### config.mk
export PLATFORM = asap7
export DESIGN_NAME = uart_frame_loader
export DESIGN_NICKNAME = d
export VERILOG_FILES = /design/src/rtl/uart_frame_loader.sv
export SDC_FILE = /design/constraint.sdc
export NUM_CORES = 1
export LEC_CHECK = 0
export BUFFER_PORTS_ARGS = -buffer_cell BUFx2_ASAP7_75t_R
export CAP_MARGIN = 20
export CORE_ASPECT_RATIO = 1.4
export CORE_UTILIZATION = 40
export CORNER = BC
export DETAILED_ROUTE_END_ITERATION = 16
export PLACE_DENSITY = 0.66
export SYNTH_ARGS = -nofsm -noshare
export SYNTH_HDL_FRONTEND = slang
export SYNTH_SLANG_ARGS = --single-unit
### constraint.sdc
# times in ps, capacitances in fF
create_clock -name clk -period 430 [get_ports clk]
set_input_delay 43 -clock clk [delete_from_list [all_inputs] [get_ports clk]]
set_output_delay 43 -clock clk [all_outputs]
set_load 10 [all_outputs]
### src/rtl/uart_frame_loader.sv
// Sync-byte framed loader: gathers N sign-extended payload bytes and hands them to the Hopfield core.
// Define UART_FRAME_CHECKSUM_EN to require and verify a trailing XOR checksum byte.
module uart_frame_loader #(
    parameter int unsigned N            = 9,
    parameter int unsigned SIZE         = 32,
    parameter logic [7:0]  SYNC_BYTE    = 8'hA5,
    parameter int unsigned TIMEOUT_CLKS = 0
) (
    input  logic              clk,
    input  logic              rst,
    input  logic              rx_dv,
    input  logic [7:0]        rx_byte,
    input  logic              core_done,
    output logic [N*SIZE-1:0] data,
    output logic              start,
    output logic              busy,
    output logic [1:0]        err
);
    localparam int unsigned   CW       = $clog2(N + 1);
    localparam int unsigned   TW       = (TIMEOUT_CLKS == 0) ? 1 : $clog2(TIMEOUT_CLKS + 1);
    localparam logic [CW-1:0] CNT_LAST = CW'(N - 1);
    localparam logic [TW-1:0] TMO_LAST = TW'((TIMEOUT_CLKS == 0) ? 0 : TIMEOUT_CLKS - 1);

    localparam logic [1:0] ERR_OK  = 2'b00;
    localparam logic [1:0] ERR_TMO = 2'b10;
    localparam logic [1:0] ERR_OVR = 2'b11;
`ifdef UART_FRAME_CHECKSUM_EN
    localparam logic [1:0] ERR_CSUM = 2'b01;
`endif

    typedef enum logic [2:0] {
        IDLE,
        PAYLOAD,
`ifdef UART_FRAME_CHECKSUM_EN
        CHECK,
`endif
        COMMIT,
        WAIT_CORE
    } state_t;

    state_t            state_reg, state_next;
    logic [N*SIZE-1:0] shadow_reg, shadow_next;
    logic [N*SIZE-1:0] data_reg, data_next;
    logic [N*SIZE-1:0] shadow_shifted;
    logic [CW-1:0]     cnt_reg, cnt_next;
    logic [TW-1:0]     tmo_reg, tmo_next;
    logic [1:0]        err_reg, err_next;
    logic              start_reg, start_next;
    logic [SIZE-1:0]   byte_ext;
    logic              tmo_hit;
`ifdef UART_FRAME_CHECKSUM_EN
    logic [7:0]        xor_reg, xor_next;
`endif

    assign byte_ext = SIZE'($signed(rx_byte));

    // Shift by whole words: word gi takes word gi-1, the new byte lands in word 0.
    genvar gi;
    generate
        for (gi = 0; gi < N; gi++) begin : g_shift
            if (gi == 0) begin : g_low
                assign shadow_shifted[SIZE-1:0] = byte_ext;
            end else begin : g_up
                assign shadow_shifted[gi*SIZE +: SIZE] = shadow_reg[(gi-1)*SIZE +: SIZE];
            end
        end
    endgenerate

    // Fires on the TIMEOUT_CLKS-th consecutive idle cycle inside a frame.
    assign tmo_hit = (TIMEOUT_CLKS != 0) && (tmo_reg == TMO_LAST) && !rx_dv;

    always_comb begin
        state_next  = state_reg;
        shadow_next = shadow_reg;
        data_next   = data_reg;
        cnt_next    = cnt_reg;
        tmo_next    = tmo_reg;
        err_next    = err_reg;
        start_next  = 1'b0;
`ifdef UART_FRAME_CHECKSUM_EN
        xor_next    = xor_reg;
`endif
        case (state_reg)
            IDLE: begin
                if (rx_dv && rx_byte == SYNC_BYTE) begin
                    state_next  = PAYLOAD;
                    shadow_next = '0;
                    cnt_next    = '0;
                    tmo_next    = '0;
                    err_next    = ERR_OK;
`ifdef UART_FRAME_CHECKSUM_EN
                    xor_next    = 8'h00;
`endif
                end
            end
            PAYLOAD: begin
                if (rx_dv) begin
                    shadow_next = shadow_shifted;
                    cnt_next    = cnt_reg + CW'(1);
                    tmo_next    = '0;
`ifdef UART_FRAME_CHECKSUM_EN
                    xor_next    = xor_reg ^ rx_byte;
                    if (cnt_reg == CNT_LAST) state_next = CHECK;
`else
                    if (cnt_reg == CNT_LAST) state_next = COMMIT;
`endif
                end else if (tmo_hit) begin
                    state_next = IDLE;
                    err_next   = ERR_TMO;
                end else if (TIMEOUT_CLKS != 0) begin
                    tmo_next = tmo_reg + TW'(1);
                end
            end
`ifdef UART_FRAME_CHECKSUM_EN
            CHECK: begin
                if (rx_dv) begin
                    tmo_next = '0;
                    if (rx_byte == xor_reg) begin
                        state_next = COMMIT;
                    end else begin
                        state_next = IDLE;
                        err_next   = ERR_CSUM;
                    end
                end else if (tmo_hit) begin
                    state_next = IDLE;
                    err_next   = ERR_TMO;
                end else if (TIMEOUT_CLKS != 0) begin
                    tmo_next = tmo_reg + TW'(1);
                end
            end
`endif
            COMMIT: begin
                data_next  = shadow_reg;
                start_next = 1'b1;
                state_next = WAIT_CORE;
                if (rx_dv) err_next = ERR_OVR;
            end
            WAIT_CORE: begin
                // A byte arriving together with core_done is dropped silently.
                if (core_done)  state_next = IDLE;
                else if (rx_dv) err_next   = ERR_OVR;
            end
            default: state_next = IDLE;
        endcase
    end

    always_ff @(posedge clk or posedge rst) begin
        if (rst) begin
            state_reg  <= IDLE;
            shadow_reg <= '0;
            data_reg   <= '0;
            cnt_reg    <= '0;
            tmo_reg    <= '0;
            err_reg    <= ERR_OK;
            start_reg  <= 1'b0;
`ifdef UART_FRAME_CHECKSUM_EN
            xor_reg    <= 8'h00;
`endif
        end else begin
            state_reg  <= state_next;
            shadow_reg <= shadow_next;
            data_reg   <= data_next;
            cnt_reg    <= cnt_next;
            tmo_reg    <= tmo_next;
            err_reg    <= err_next;
            start_reg  <= start_next;
`ifdef UART_FRAME_CHECKSUM_EN
            xor_reg    <= xor_next;
`endif
        end
    end

    assign data  = data_reg;
    assign start = start_reg;
    assign busy  = (state_reg != IDLE);
    assign err   = err_reg;
endmodule

==> impl_metrics.json, run 1 <==
{
  "ioPinCount": 304,
  "insertedDiodeCount": 0,
  "p_int_mw": 2.09,
  "synth_ff_type": "DFFASRHQNx1",
  "worst_pin_slew_ps": 285,
  "clock_power_share": 0.099,
  "cp_slowest_cell": "AO21x2",
  "swShare": 0.590,
  "detailed_place_hpwl_um": 1800,
  "vias": 8344,
  "track_usage": 0.0795,
  "setup-tns-final_ps": 0,
  "portBuffers": 303,
  "grt_pass1_wl_um": 3830,
  "slew_viol_final": 0,
  "max_freq_mhz": 3770,
  "ir_drop_mv": 12.3,
  "powerDensity_nw_per_um2": 37300,
  "crit_type": "register to register",
  "cts_resized": 0,
  "critPathTopFamily": "compound AO/OA/AOI/OAI gates",
  "outcome": "completed",
  "dieArea_um2": 372,
  "fin_area_um2": 137,
  "rsz0062_at_grt": "false",
  "synth_area_um2": 119,
  "clk_latency_ps": 64,
  "dr.pass1.iters": 4,
  "crit_top_cell": "AO21x2",
  "antenna_left": 0,
  "path_cells": "INVx3 > AO21x2 > AO32x1 > AO21x2",
  "cp-start-kind": "register",
  "setup_slack_ps": 165,
  "clock_sinks": 152,
  "max_slew_margin": 0.108,
  "finalHoldViolCount": 0,
  "cts_tree": "done",
  "grt_pass1_vias": 7028,
  "numCtsBuffers": 17,
  "drt_wl_total_um": 2580,
  "cp-end-kind": "register",
  "yosysUniqueCellTypes": 27,
  "p_switching_mw": 3.00,
  "post-route-util": 0.465,
  "start_util": 0.405,
  "layout-drive-gt1-share": 0.435,
  "syn_to_final_growth_pct": 14.7,
  "synth_seq_cells": 152,
  "drt_iter0_markers": 253,
  "fp.dieW_um": 16.6,
  "grt.overflow.total": 0,
  "die_h_um": 22.4,
  "drc_errors": 0,
  "crit_path_max_fanout": 74,
  "synthCells": 907,
  "grt_max_degree": 95,
  "routabilityCongestion": 0.537,
  "period_minus_slack_ps": 265,
  "clkTransAtPathRegs_ps": 12,
  "hold_class": "primary input to asynchronous set/reset pin",
  "final.hold.worst_slack_ps": 2.38,
  "htreeDepth": 4,
  "finalCritPeriodShare": 0.617,
  "postPlaceCellArea_um2": 131,
  "yosysWarnings": 1,
  "setup_viol": 0,
  "core_um2": 294,
  "maxCapViolCount": 0,
  "p_seq_frac": 0.183,
  "p_comb_frac": 0.718,
  "clk_path_buf_depth": 2,
  "syn_area_per_cell_um2": 0.131,
  "ys_seq_area_frac": 0.483,
  "cp_data_required_time_ps": 486,
  "synth_area_leader_cell": "DFFASRHQNx1",
  "fin_nets": 1126,
  "cts-root-buf": "BUFx4",
  "cp.arrival_ps": 321,
  "synth_area_leaders": "DFFASRHQNx1 (48%), BUFx2 (16%), AO32x1 (7.2%)",
  "path_buf_inv": 1,
  "postSynth.asyncResetShare": 1.00,
  "wl_per_cell_um": 2.02,
  "yosys-top-cells-count": "BUFx2 (256), INVx1 (154), DFFASRHQNx1 (152), OA21x2 (75)",
  "post-place-ws_ps": 179,
  "via_per_inst": 6.53,
  "num_rows": 75,
  "synth.most_common_cell": "BUFx2",
  "max_stage_delay_ps": 76,
  "skew_ps": 4.43,
  "yosys.area.top_type_share": 0.483,
  "p_leak_nw": 60.9
}
[worst register-to-register path: stages (launching register included)]
cell,delay (ps)
DFFASRHQNx1,63
INVx3,32
AO21x2,78
AO32x1,68
AO21x2,18
[power groups by stage]
stage | combinational (mW) | sequential [mW] | clock (mW)
global route | 3.75 | 0.942 | 0.523
global placement | 3.66 | 0.943 | 0
finish | 3.66 | 0.931 | 0.503
floorplan | 3.48 | 0.934 | 0
CTS | 3.68 | 0.932 | 0.508
detailed placement | 3.67 | 0.944 | 0
[cell type report]
type	instances	area, µm²
inverters	156	6.90
clock inverters	12	1.28
well taps	150	4.37
multi-input cells	326	33.3
clock buffers	20	4.01
repair buffers	309	22.7
flip-flops and latches	152	57.6
tie cells	152	6.65
fillers	1529	157
[cell usage in the layout, fill, tap and decap left out, types with 2 or more instances in the layout]
cell type      n
INVx1        153
BUFx10        16
DFFASRHQNx1  152
BUFx12         2
AND3x1         3
NAND2x1        3
INVx5          4
AO21x2        61
TIEHIx1      152
OR3x1         74
BUFx2        304
OA21x2        75
AO21x1        21
AO32x1        74
INVx3          6
BUFx3          4
INVx4          3
AND2x2         5
[what timing repair did]
item,4_1_cts,5_1_grt
hold buffers,1,0
hold endpoints to repair,1,0
setup buffers,0,0
[through the flow]
| stage | total power, mW | instances |
|---|---|---|
| floorplan | 4.42 | 1058 |
| global placement | 4.60 | 1244 |
| detailed placement | 4.62 | 1244 |
| CTS | 5.12 | 1277 |
| global route | 5.22 | 1277 |
| finish | 5.09 | 1277 |
[per-layer routing]
metal | vias up | routed length (µm) | track usage
M1 | 3035 | - | -
M2 | 4469 | 863 | 0.164
M3 | 663 | 1330 | 0.167
M4 | 177 | 262 | 0.0290
M5 | 0 | 120 | 0.0283
M6 | 0 | 0 | 0
M7 | - | 0 | 0
[kinds of logic after synthesis]
group	count (synthesis)	share of synthesized area
simple gates	89	0.0678
xor+xnor	2	0.00269
compound gates	235	0.209
buf+inv	428	0.237
other cells	1	0.000367
flops	152	0.483
[worst paths after layout]
path	startpoint	to	slack, ps	cells past startpoint
min reg2reg	data[37]$_DFFE_PP0P_	data[37]$_DFFE_PP0P_	49	2
max in group asynchronous	rst	data[97]$_DFFE_PP0P_	301	3
max reg2reg	state_reg[0]$_DFFE_PP0P_	shadow_reg[191]$_DFFE_PP0P_	165	4
min	rst	data[258]$_DFFE_PP0P_	2	2
min in group clk	rx_byte[7]	shadow_reg[31]$_DFFE_PP0P_	9	3
max	state_reg[0]$_DFFE_PP0P_	shadow_reg[191]$_DFFE_PP0P_	165	4
Note: power is estimated with default switching activity, not from simulation.
==> run 2: changes to the inputs <==
Settings changed: PLACE_DENSITY 0.66 to 0.69.
Clock period 430 ps to 230 ps, I/O delays scaled along.
==> run 2 against run 1 <==
  * Sequential power is 87% higher
  * Critical path depth decreased by 2
  * Register-to-register slack lost 140 ps
  * Global-route usage rose by 0.45 points
  * Die area did not move
  * Clock power rose by 95%
==> impl_metrics.json, run 2 (synthesized netlist as in run 1, its figures left out) <==
{
  "outcome": "completed",
  "portBuffers": 303,
  "p_seq_frac": 0.180,
  "slew_viol_final": 0,
  "die_h_um": 22.4,
  "postPlaceCellArea_um2": 133,
  "final.hold.worst_slack_ps": 1.19,
  "cts_tree": "done",
  "cp-end-kind": "primary output",
  "nFillCells": 1517,
  "start_util": 0.405,
  "period_minus_slack_ps": 219,
  "ir_drop_mv": 23.7,
  "cp.arrival_ps": 196,
  "crit_path_max_fanout": 26,
  "max_freq_mhz": 4580,
  "post-route-util": 0.475,
  "detailed_place_hpwl_um": 1950,
  "p_int_mw": 4.05,
  "layout_commonest_cell": "BUFx2",
  "core_um2": 294,
  "p_switching_mw": 5.63,
  "grt_max_degree": 59,
  "finalCritPeriodShare": 0.950,
  "finalHoldViolCount": 0,
  "swShare": 0.582,
  "p_comb_frac": 0.719,
  "cts-root-buf": "BUFx4",
  "cp_data_required_time_ps": 207,
  "powerDensity_nw_per_um2": 69300,
  "mostFrequentLayoutCells": "BUFx2 (321), INVx1 (153), DFFASRHQNx1 (152), TIEHIx1 (152), OA21x2 (75)",
  "layout-drive-gt1-share": 0.449,
  "worst_pin_slew_ps": 136,
  "rsz0062_at_grt": "false",
  "ff_latch_area_um2": 57.6,
  "clock_power_share": 0.101,
  "crit_type": "register to primary output",
  "dr.pass1.iters": 6,
  "clkTransAtPathRegs_ps": 12,
  "setup-tns-final_ps": 0,
  "path_cells": "INVx1 > BUFx2",
  "drt_wl_total_um": 2660,
  "max_slew_margin": 0.576,
  "drt_iter0_markers": 279,
  "maxCapViolCount": 0,
  "grt_pass1_vias": 7508,
  "vias": 8467,
  "fin_area_um2": 140,
  "via_per_inst": 6.48,
  "routabilityCongestion": 0.541,
  "cp_slowest_cell": "INVx1",
  "ioPinCount": 304,
  "hold_class": "primary input to asynchronous set/reset pin",
  "max_stage_delay_ps": 48,
  "num_rows": 75,
  "setup_viol": 0,
  "fp.dieW_um": 16.6,
  "cp-start-kind": "register",
  "numCtsBuffers": 17,
  "htreeDepth": 4,
  "syn_to_final_growth_pct": 17.1,
  "fin_nets": 1156,
  "antenna_left": 0,
  "total_power_mw": 9.68,
  "grt_pass1_wl_um": 4040,
  "dieArea_um2": 372,
  "clk_latency_ps": 63,
  "grt.overflow.total": 0,
  "p_leak_nw": 63.5,
  "drc_errors": 0,
  "skew_ps": 3.63,
  "insertedDiodeCount": 0,
  "multi_input_area_um2": 33.3,
  "clock_sinks": 152,
  "track_usage": 0.0841,
  "clk_path_buf_depth": 2,
  "wl_per_cell_um": 2.04
}
run 2: cell types whose count changed in the layout (fill, tap and decap cells not counted), sizes merged:
cell / previous run / this run
CKINVDC: 1 / 0
INV: 167 / 161
BUF: 329 / 365
run 2: final cells by class:
cell class / instances / share of cell area
Sequential cell: 152 / 0.413
Multi-Input combinational cell: 326 / 0.238
Timing Repair Buffer: 339 / 0.182
Inverter: 156 / 0.0494
Tie cell: 152 / 0.0476
Clock buffer: 26 / 0.0355
Tap cell: 150 / 0.0313
Clock inverter: 5 / 0.00272
run 2: routing by layer:
| metal | part of all wire | global-route usage | wire, µm | vias up |
|---|---|---|---|---|
| M1 | - | - | - | 3094 |
| M2 | 0.32 | 0.170 | 839 | 4480 |
| M3 | 0.53 | 0.180 | 1400 | 702 |
| M4 | 0.11 | 0.0302 | 290 | 191 |
| M5 | 0.048 | 0.0301 | 128 | 0 |
| M6 | 0 | 0 | 0 | 0 |
| M7 | 0 | 0 | 0 | - |
run 2: power groups by stage:
stage	combinational (mW)	sequential (mW)	clock (mW)
3_3_place_gp	6.89	1.76	0
4_1_cts	6.99	1.74	0.988
6_report	6.96	1.74	0.979
5_1_grt	7.14	1.76	1.02
2_1_floorplan	6.51	1.74	0
3_5_place_dp	6.93	1.77	0
run 2: through the flow:
stage	setup WS [ps]	std cells
6_report	11.5	1306
5_1_grt	0.258	1306
4_1_cts	7.82	1303
3_5_place_dp	32.1	1258
3_3_place_gp	33.2	1258
2_1_floorplan	58.3	1058
run 2: path summary, 6_finish.rpt:
check,end,from,slack [ps],cells past startpoint
setup / recovery,data[236],data[255]$_DFFE_PP0P_,11,2
hold / removal,data[261]$_DFFE_PP0P_,rst,1,4
setup reg to reg,shadow_reg[1]$_DFFE_PP0P_,state_reg[0]$_DFFE_PP0P_,23,5
hold reg to reg,data[164]$_DFFE_PP0P_,data[164]$_DFFE_PP0P_,49,2
max in group asynchronous,data[162]$_DFFE_PP0P_,rst,147,5
min in group clk,shadow_reg[3]$_DFFE_PP0P_,rx_byte[3],2,4
run 2: repair_timing:
item,in CTS,in global routing
hold endpoints to repair,45,3
resized for setup,0,0
hold buffers,14,3
setup buffers,0,0
run 2: critical path, delay by kind of cell (launching register included):
family                 cells  cell delay [ps]
buffers and inverters      2               89
DFF                        1               38
==> run 3: changes to the inputs <==
Settings changed: CELL_PAD_IN_SITES_DETAIL_PLACEMENT set to 1, CELL_PAD_IN_SITES_GLOBAL_PLACEMENT set to 1, CORE_UTILIZATION 40 to 36, PLACE_DENSITY 0.69 to not set, PLACE_DENSITY_LB_ADDON set to 0.1, REMOVE_ABC_BUFFERS set to 1, SLEW_MARGIN set to 20.
==> run 3 against run 2 <==
  * First-iteration DRC count shrank 43%
  * Design area grew 1.3%
  * Combinational power shrank 0.6%
  * Via count grew 0.69%
  * Wire length grew 8.8%
  * Sequential share of layout area shrank 0.52 points
  * Largest cell class unchanged
  * Sequential power is essentially flat
  * Clock skew grew 2.9 ps
  * Highest routed layer unchanged
  * Clock-buffer cell count grew 1
  * Register-to-register slack lost 5 ps
==> impl_metrics.json, run 3 (synthesized netlist as in run 1, its figures left out) <==
{
  "worst_pin_slew_ps": 112,
  "mostFrequentLayoutCells": "BUFx2 (320), INVx1 (153), DFFASRHQNx1 (152), TIEHIx1 (152), OA21x2 (75)",
  "grt.overflow.total": 0,
  "layout_commonest_cell": "BUFx2",
  "ff2ff_path_depth": 5,
  "cp_slowest_cell": "INVx1",
  "track_usage": 0.0829,
  "via_per_inst": 6.50,
  "outcome": "completed",
  "reg2reg_from": "state_reg[1]$_DFFE_PP0P_",
  "cp-start-kind": "register",
  "path_buf_inv": 2,
  "p_comb_frac": 0.697,
  "fin_nets": 1153,
  "grt_pass1_vias": 7860,
  "path_cells": "INVx1 > BUFx2",
  "layout-drive-gt1-share": 0.448,
  "p_leak_nw": 65.3,
  "place_inst": 1268,
  "critPathTopFamily": "buffers and inverters",
  "cts-root-buf": "BUFx8",
  "hold_class": "primary input to register",
  "rrSetupSlack_ps": 18,
  "cts_tree": "done",
  "cp-end-kind": "primary output",
  "p_switching_mw": 5.68,
  "crit_path_max_fanout": 26,
  "grt_pass1_wl_um": 4360,
  "cts_resized": 0,
  "core_um2": 327,
  "numCtsBuffers": 17,
  "period_minus_slack_ps": 215,
  "final_cells": 1312,
  "p_seq_frac": 0.175,
  "drc_errors": 0,
  "setup_viol": 0,
  "top_usage_layer": "M2",
  "clk_latency_ps": 62,
  "detailed_place_hpwl_um": 1960,
  "routabilityCongestion": 0.533,
  "cp_data_required_time_ps": 207,
  "clock_power_share": 0.128,
  "maxCapViolCount": 0,
  "num_rows": 79,
  "rsz0062_at_grt": "false",
  "min_from": "rx_byte[2]",
  "finalCritPeriodShare": 0.937,
  "vias": 8525,
  "clock_sinks": 152,
  "insertedDiodeCount": 0,
  "post-route-util": 0.432,
  "drt_wl_total_um": 2890,
  "cp.arrival_ps": 192,
  "crit_type": "register to primary output",
  "ioPinCount": 304,
  "wl_per_cell_um": 2.21,
  "slew_viol_final": 0,
  "critPathLaunch": "data[31]$_DFFE_PP0P_",
  "portBuffers": 303,
  "grt_util_m4": 0.0398,
  "ir_drop_mv": 19.4,
  "use_m3": 0.160,
  "die_h_um": 23.5,
  "htreeDepth": 4,
  "syn_to_final_growth_pct": 18.6,
  "max_slew_margin": 0.649,
  "clk_path_buf_depth": 2,
  "dieArea_um2": 409,
  "clkTransAtPathRegs_ps": 12,
  "start_util": 0.364,
  "max_stage_delay_ps": 49,
  "skew_ps": 6.48,
  "grt_use_m2": 0.187,
  "dr.pass1.iters": 4,
  "finalHoldViolCount": 0,
  "min_to": "shadow_reg[2]$_DFFE_PP0P_",
  "swShare": 0.572,
  "antenna_left": 0,
  "grt_max_degree": 75,
  "max_freq_mhz": 4640,
  "powerDensity_nw_per_um2": 70200,
  "drt_iter0_markers": 159,
  "p_int_mw": 4.24,
  "fp.dieW_um": 17.4,
  "r2r_end": "shadow_reg[68]$_DFFE_PP0P_",
  "hold_depth": 4
}
[run 3: cell types whose count changed in the layout (fill, tap and decap cells not counted)]
cell     previous run  this run
BUFx4               1         0
BUFx12              2         3
BUFx16f             0        16
BUFx8               6         3
INVx4               1         0
BUFx10             16         0
BUFx6f              8         7
INVx5               0         1
BUFx2             321       320
BUFx3              11        14
[run 3: worst reg2reg max path, stage delays in order (launching register included)]
cell         delay, ps
DFFASRHQNx1         65
INVx2               15
AO21x2              36
BUFx6f              33
AO32x1              35
AO21x2              18
[run 3: worst max-delay path by stage]
stage                                             end  slack [ps]  cells past startpoint
after floorplan                 data[127]$_DFFE_PP0P_        -592                      2
after global placement    shadow_reg[164]$_DFFE_PP0P_          30                      5
after detailed placement  shadow_reg[261]$_DFFE_PP0P_          28                      5
after CTS                                   data[122]          11                      2
after global routing                        data[189]           3                      2
final                                        data[25]          15                      2
[run 3: per-stage QoR]
step                cell area [µm²]  hold slack (ps)  TNS, ps  total power [mW]  setup WS [ps]
floorplan                       104             29.3  -150452              4.72           -592
global placement                133             41.5        0              8.69           30.2
detailed placement              133             42.8        0              8.72           28.4
CTS                             141             1.52        0              10.0           10.9
global route                    141             1.57        0              10.2           2.97
finish                          141             2.94        0              9.92           14.5
[run 3: layer usage]
layer | routed length [µm] | vias up
M1 | - | 3089
M5 | 64 | 0
M7 | 0 | -
M6 | 0 | 0
M4 | 363 | 70
M3 | 1330 | 545
M2 | 1140 | 4821
[run 3: cell type report]
class                      count  area [µm²]
clock inverter                 5       0.394
inverter                     156        6.90
multi-input combinational    326        33.3
tie                          152        6.65
sequential                   152        57.6
timing repair buffer         336        25.2
fill                        2151         186
clock buffer                  27        6.72
tap                          158        4.61
[run 3: repair_timing]
item	CTS	global route
setup buffers	0	0
endpoints found under the setup margin	0	0
hold buffers	12	0
endpoints found under the hold margin	39	0
[run 3: power groups by stage]
stage	sequential, mW	combinational [mW]	clock (mW)
floorplan	1.78	2.94	0
global placement	1.75	6.94	0
detailed placement	1.76	6.96	0
CTS	1.74	6.97	1.28
global route	1.76	7.13	1.32
finish	1.74	6.92	1.27
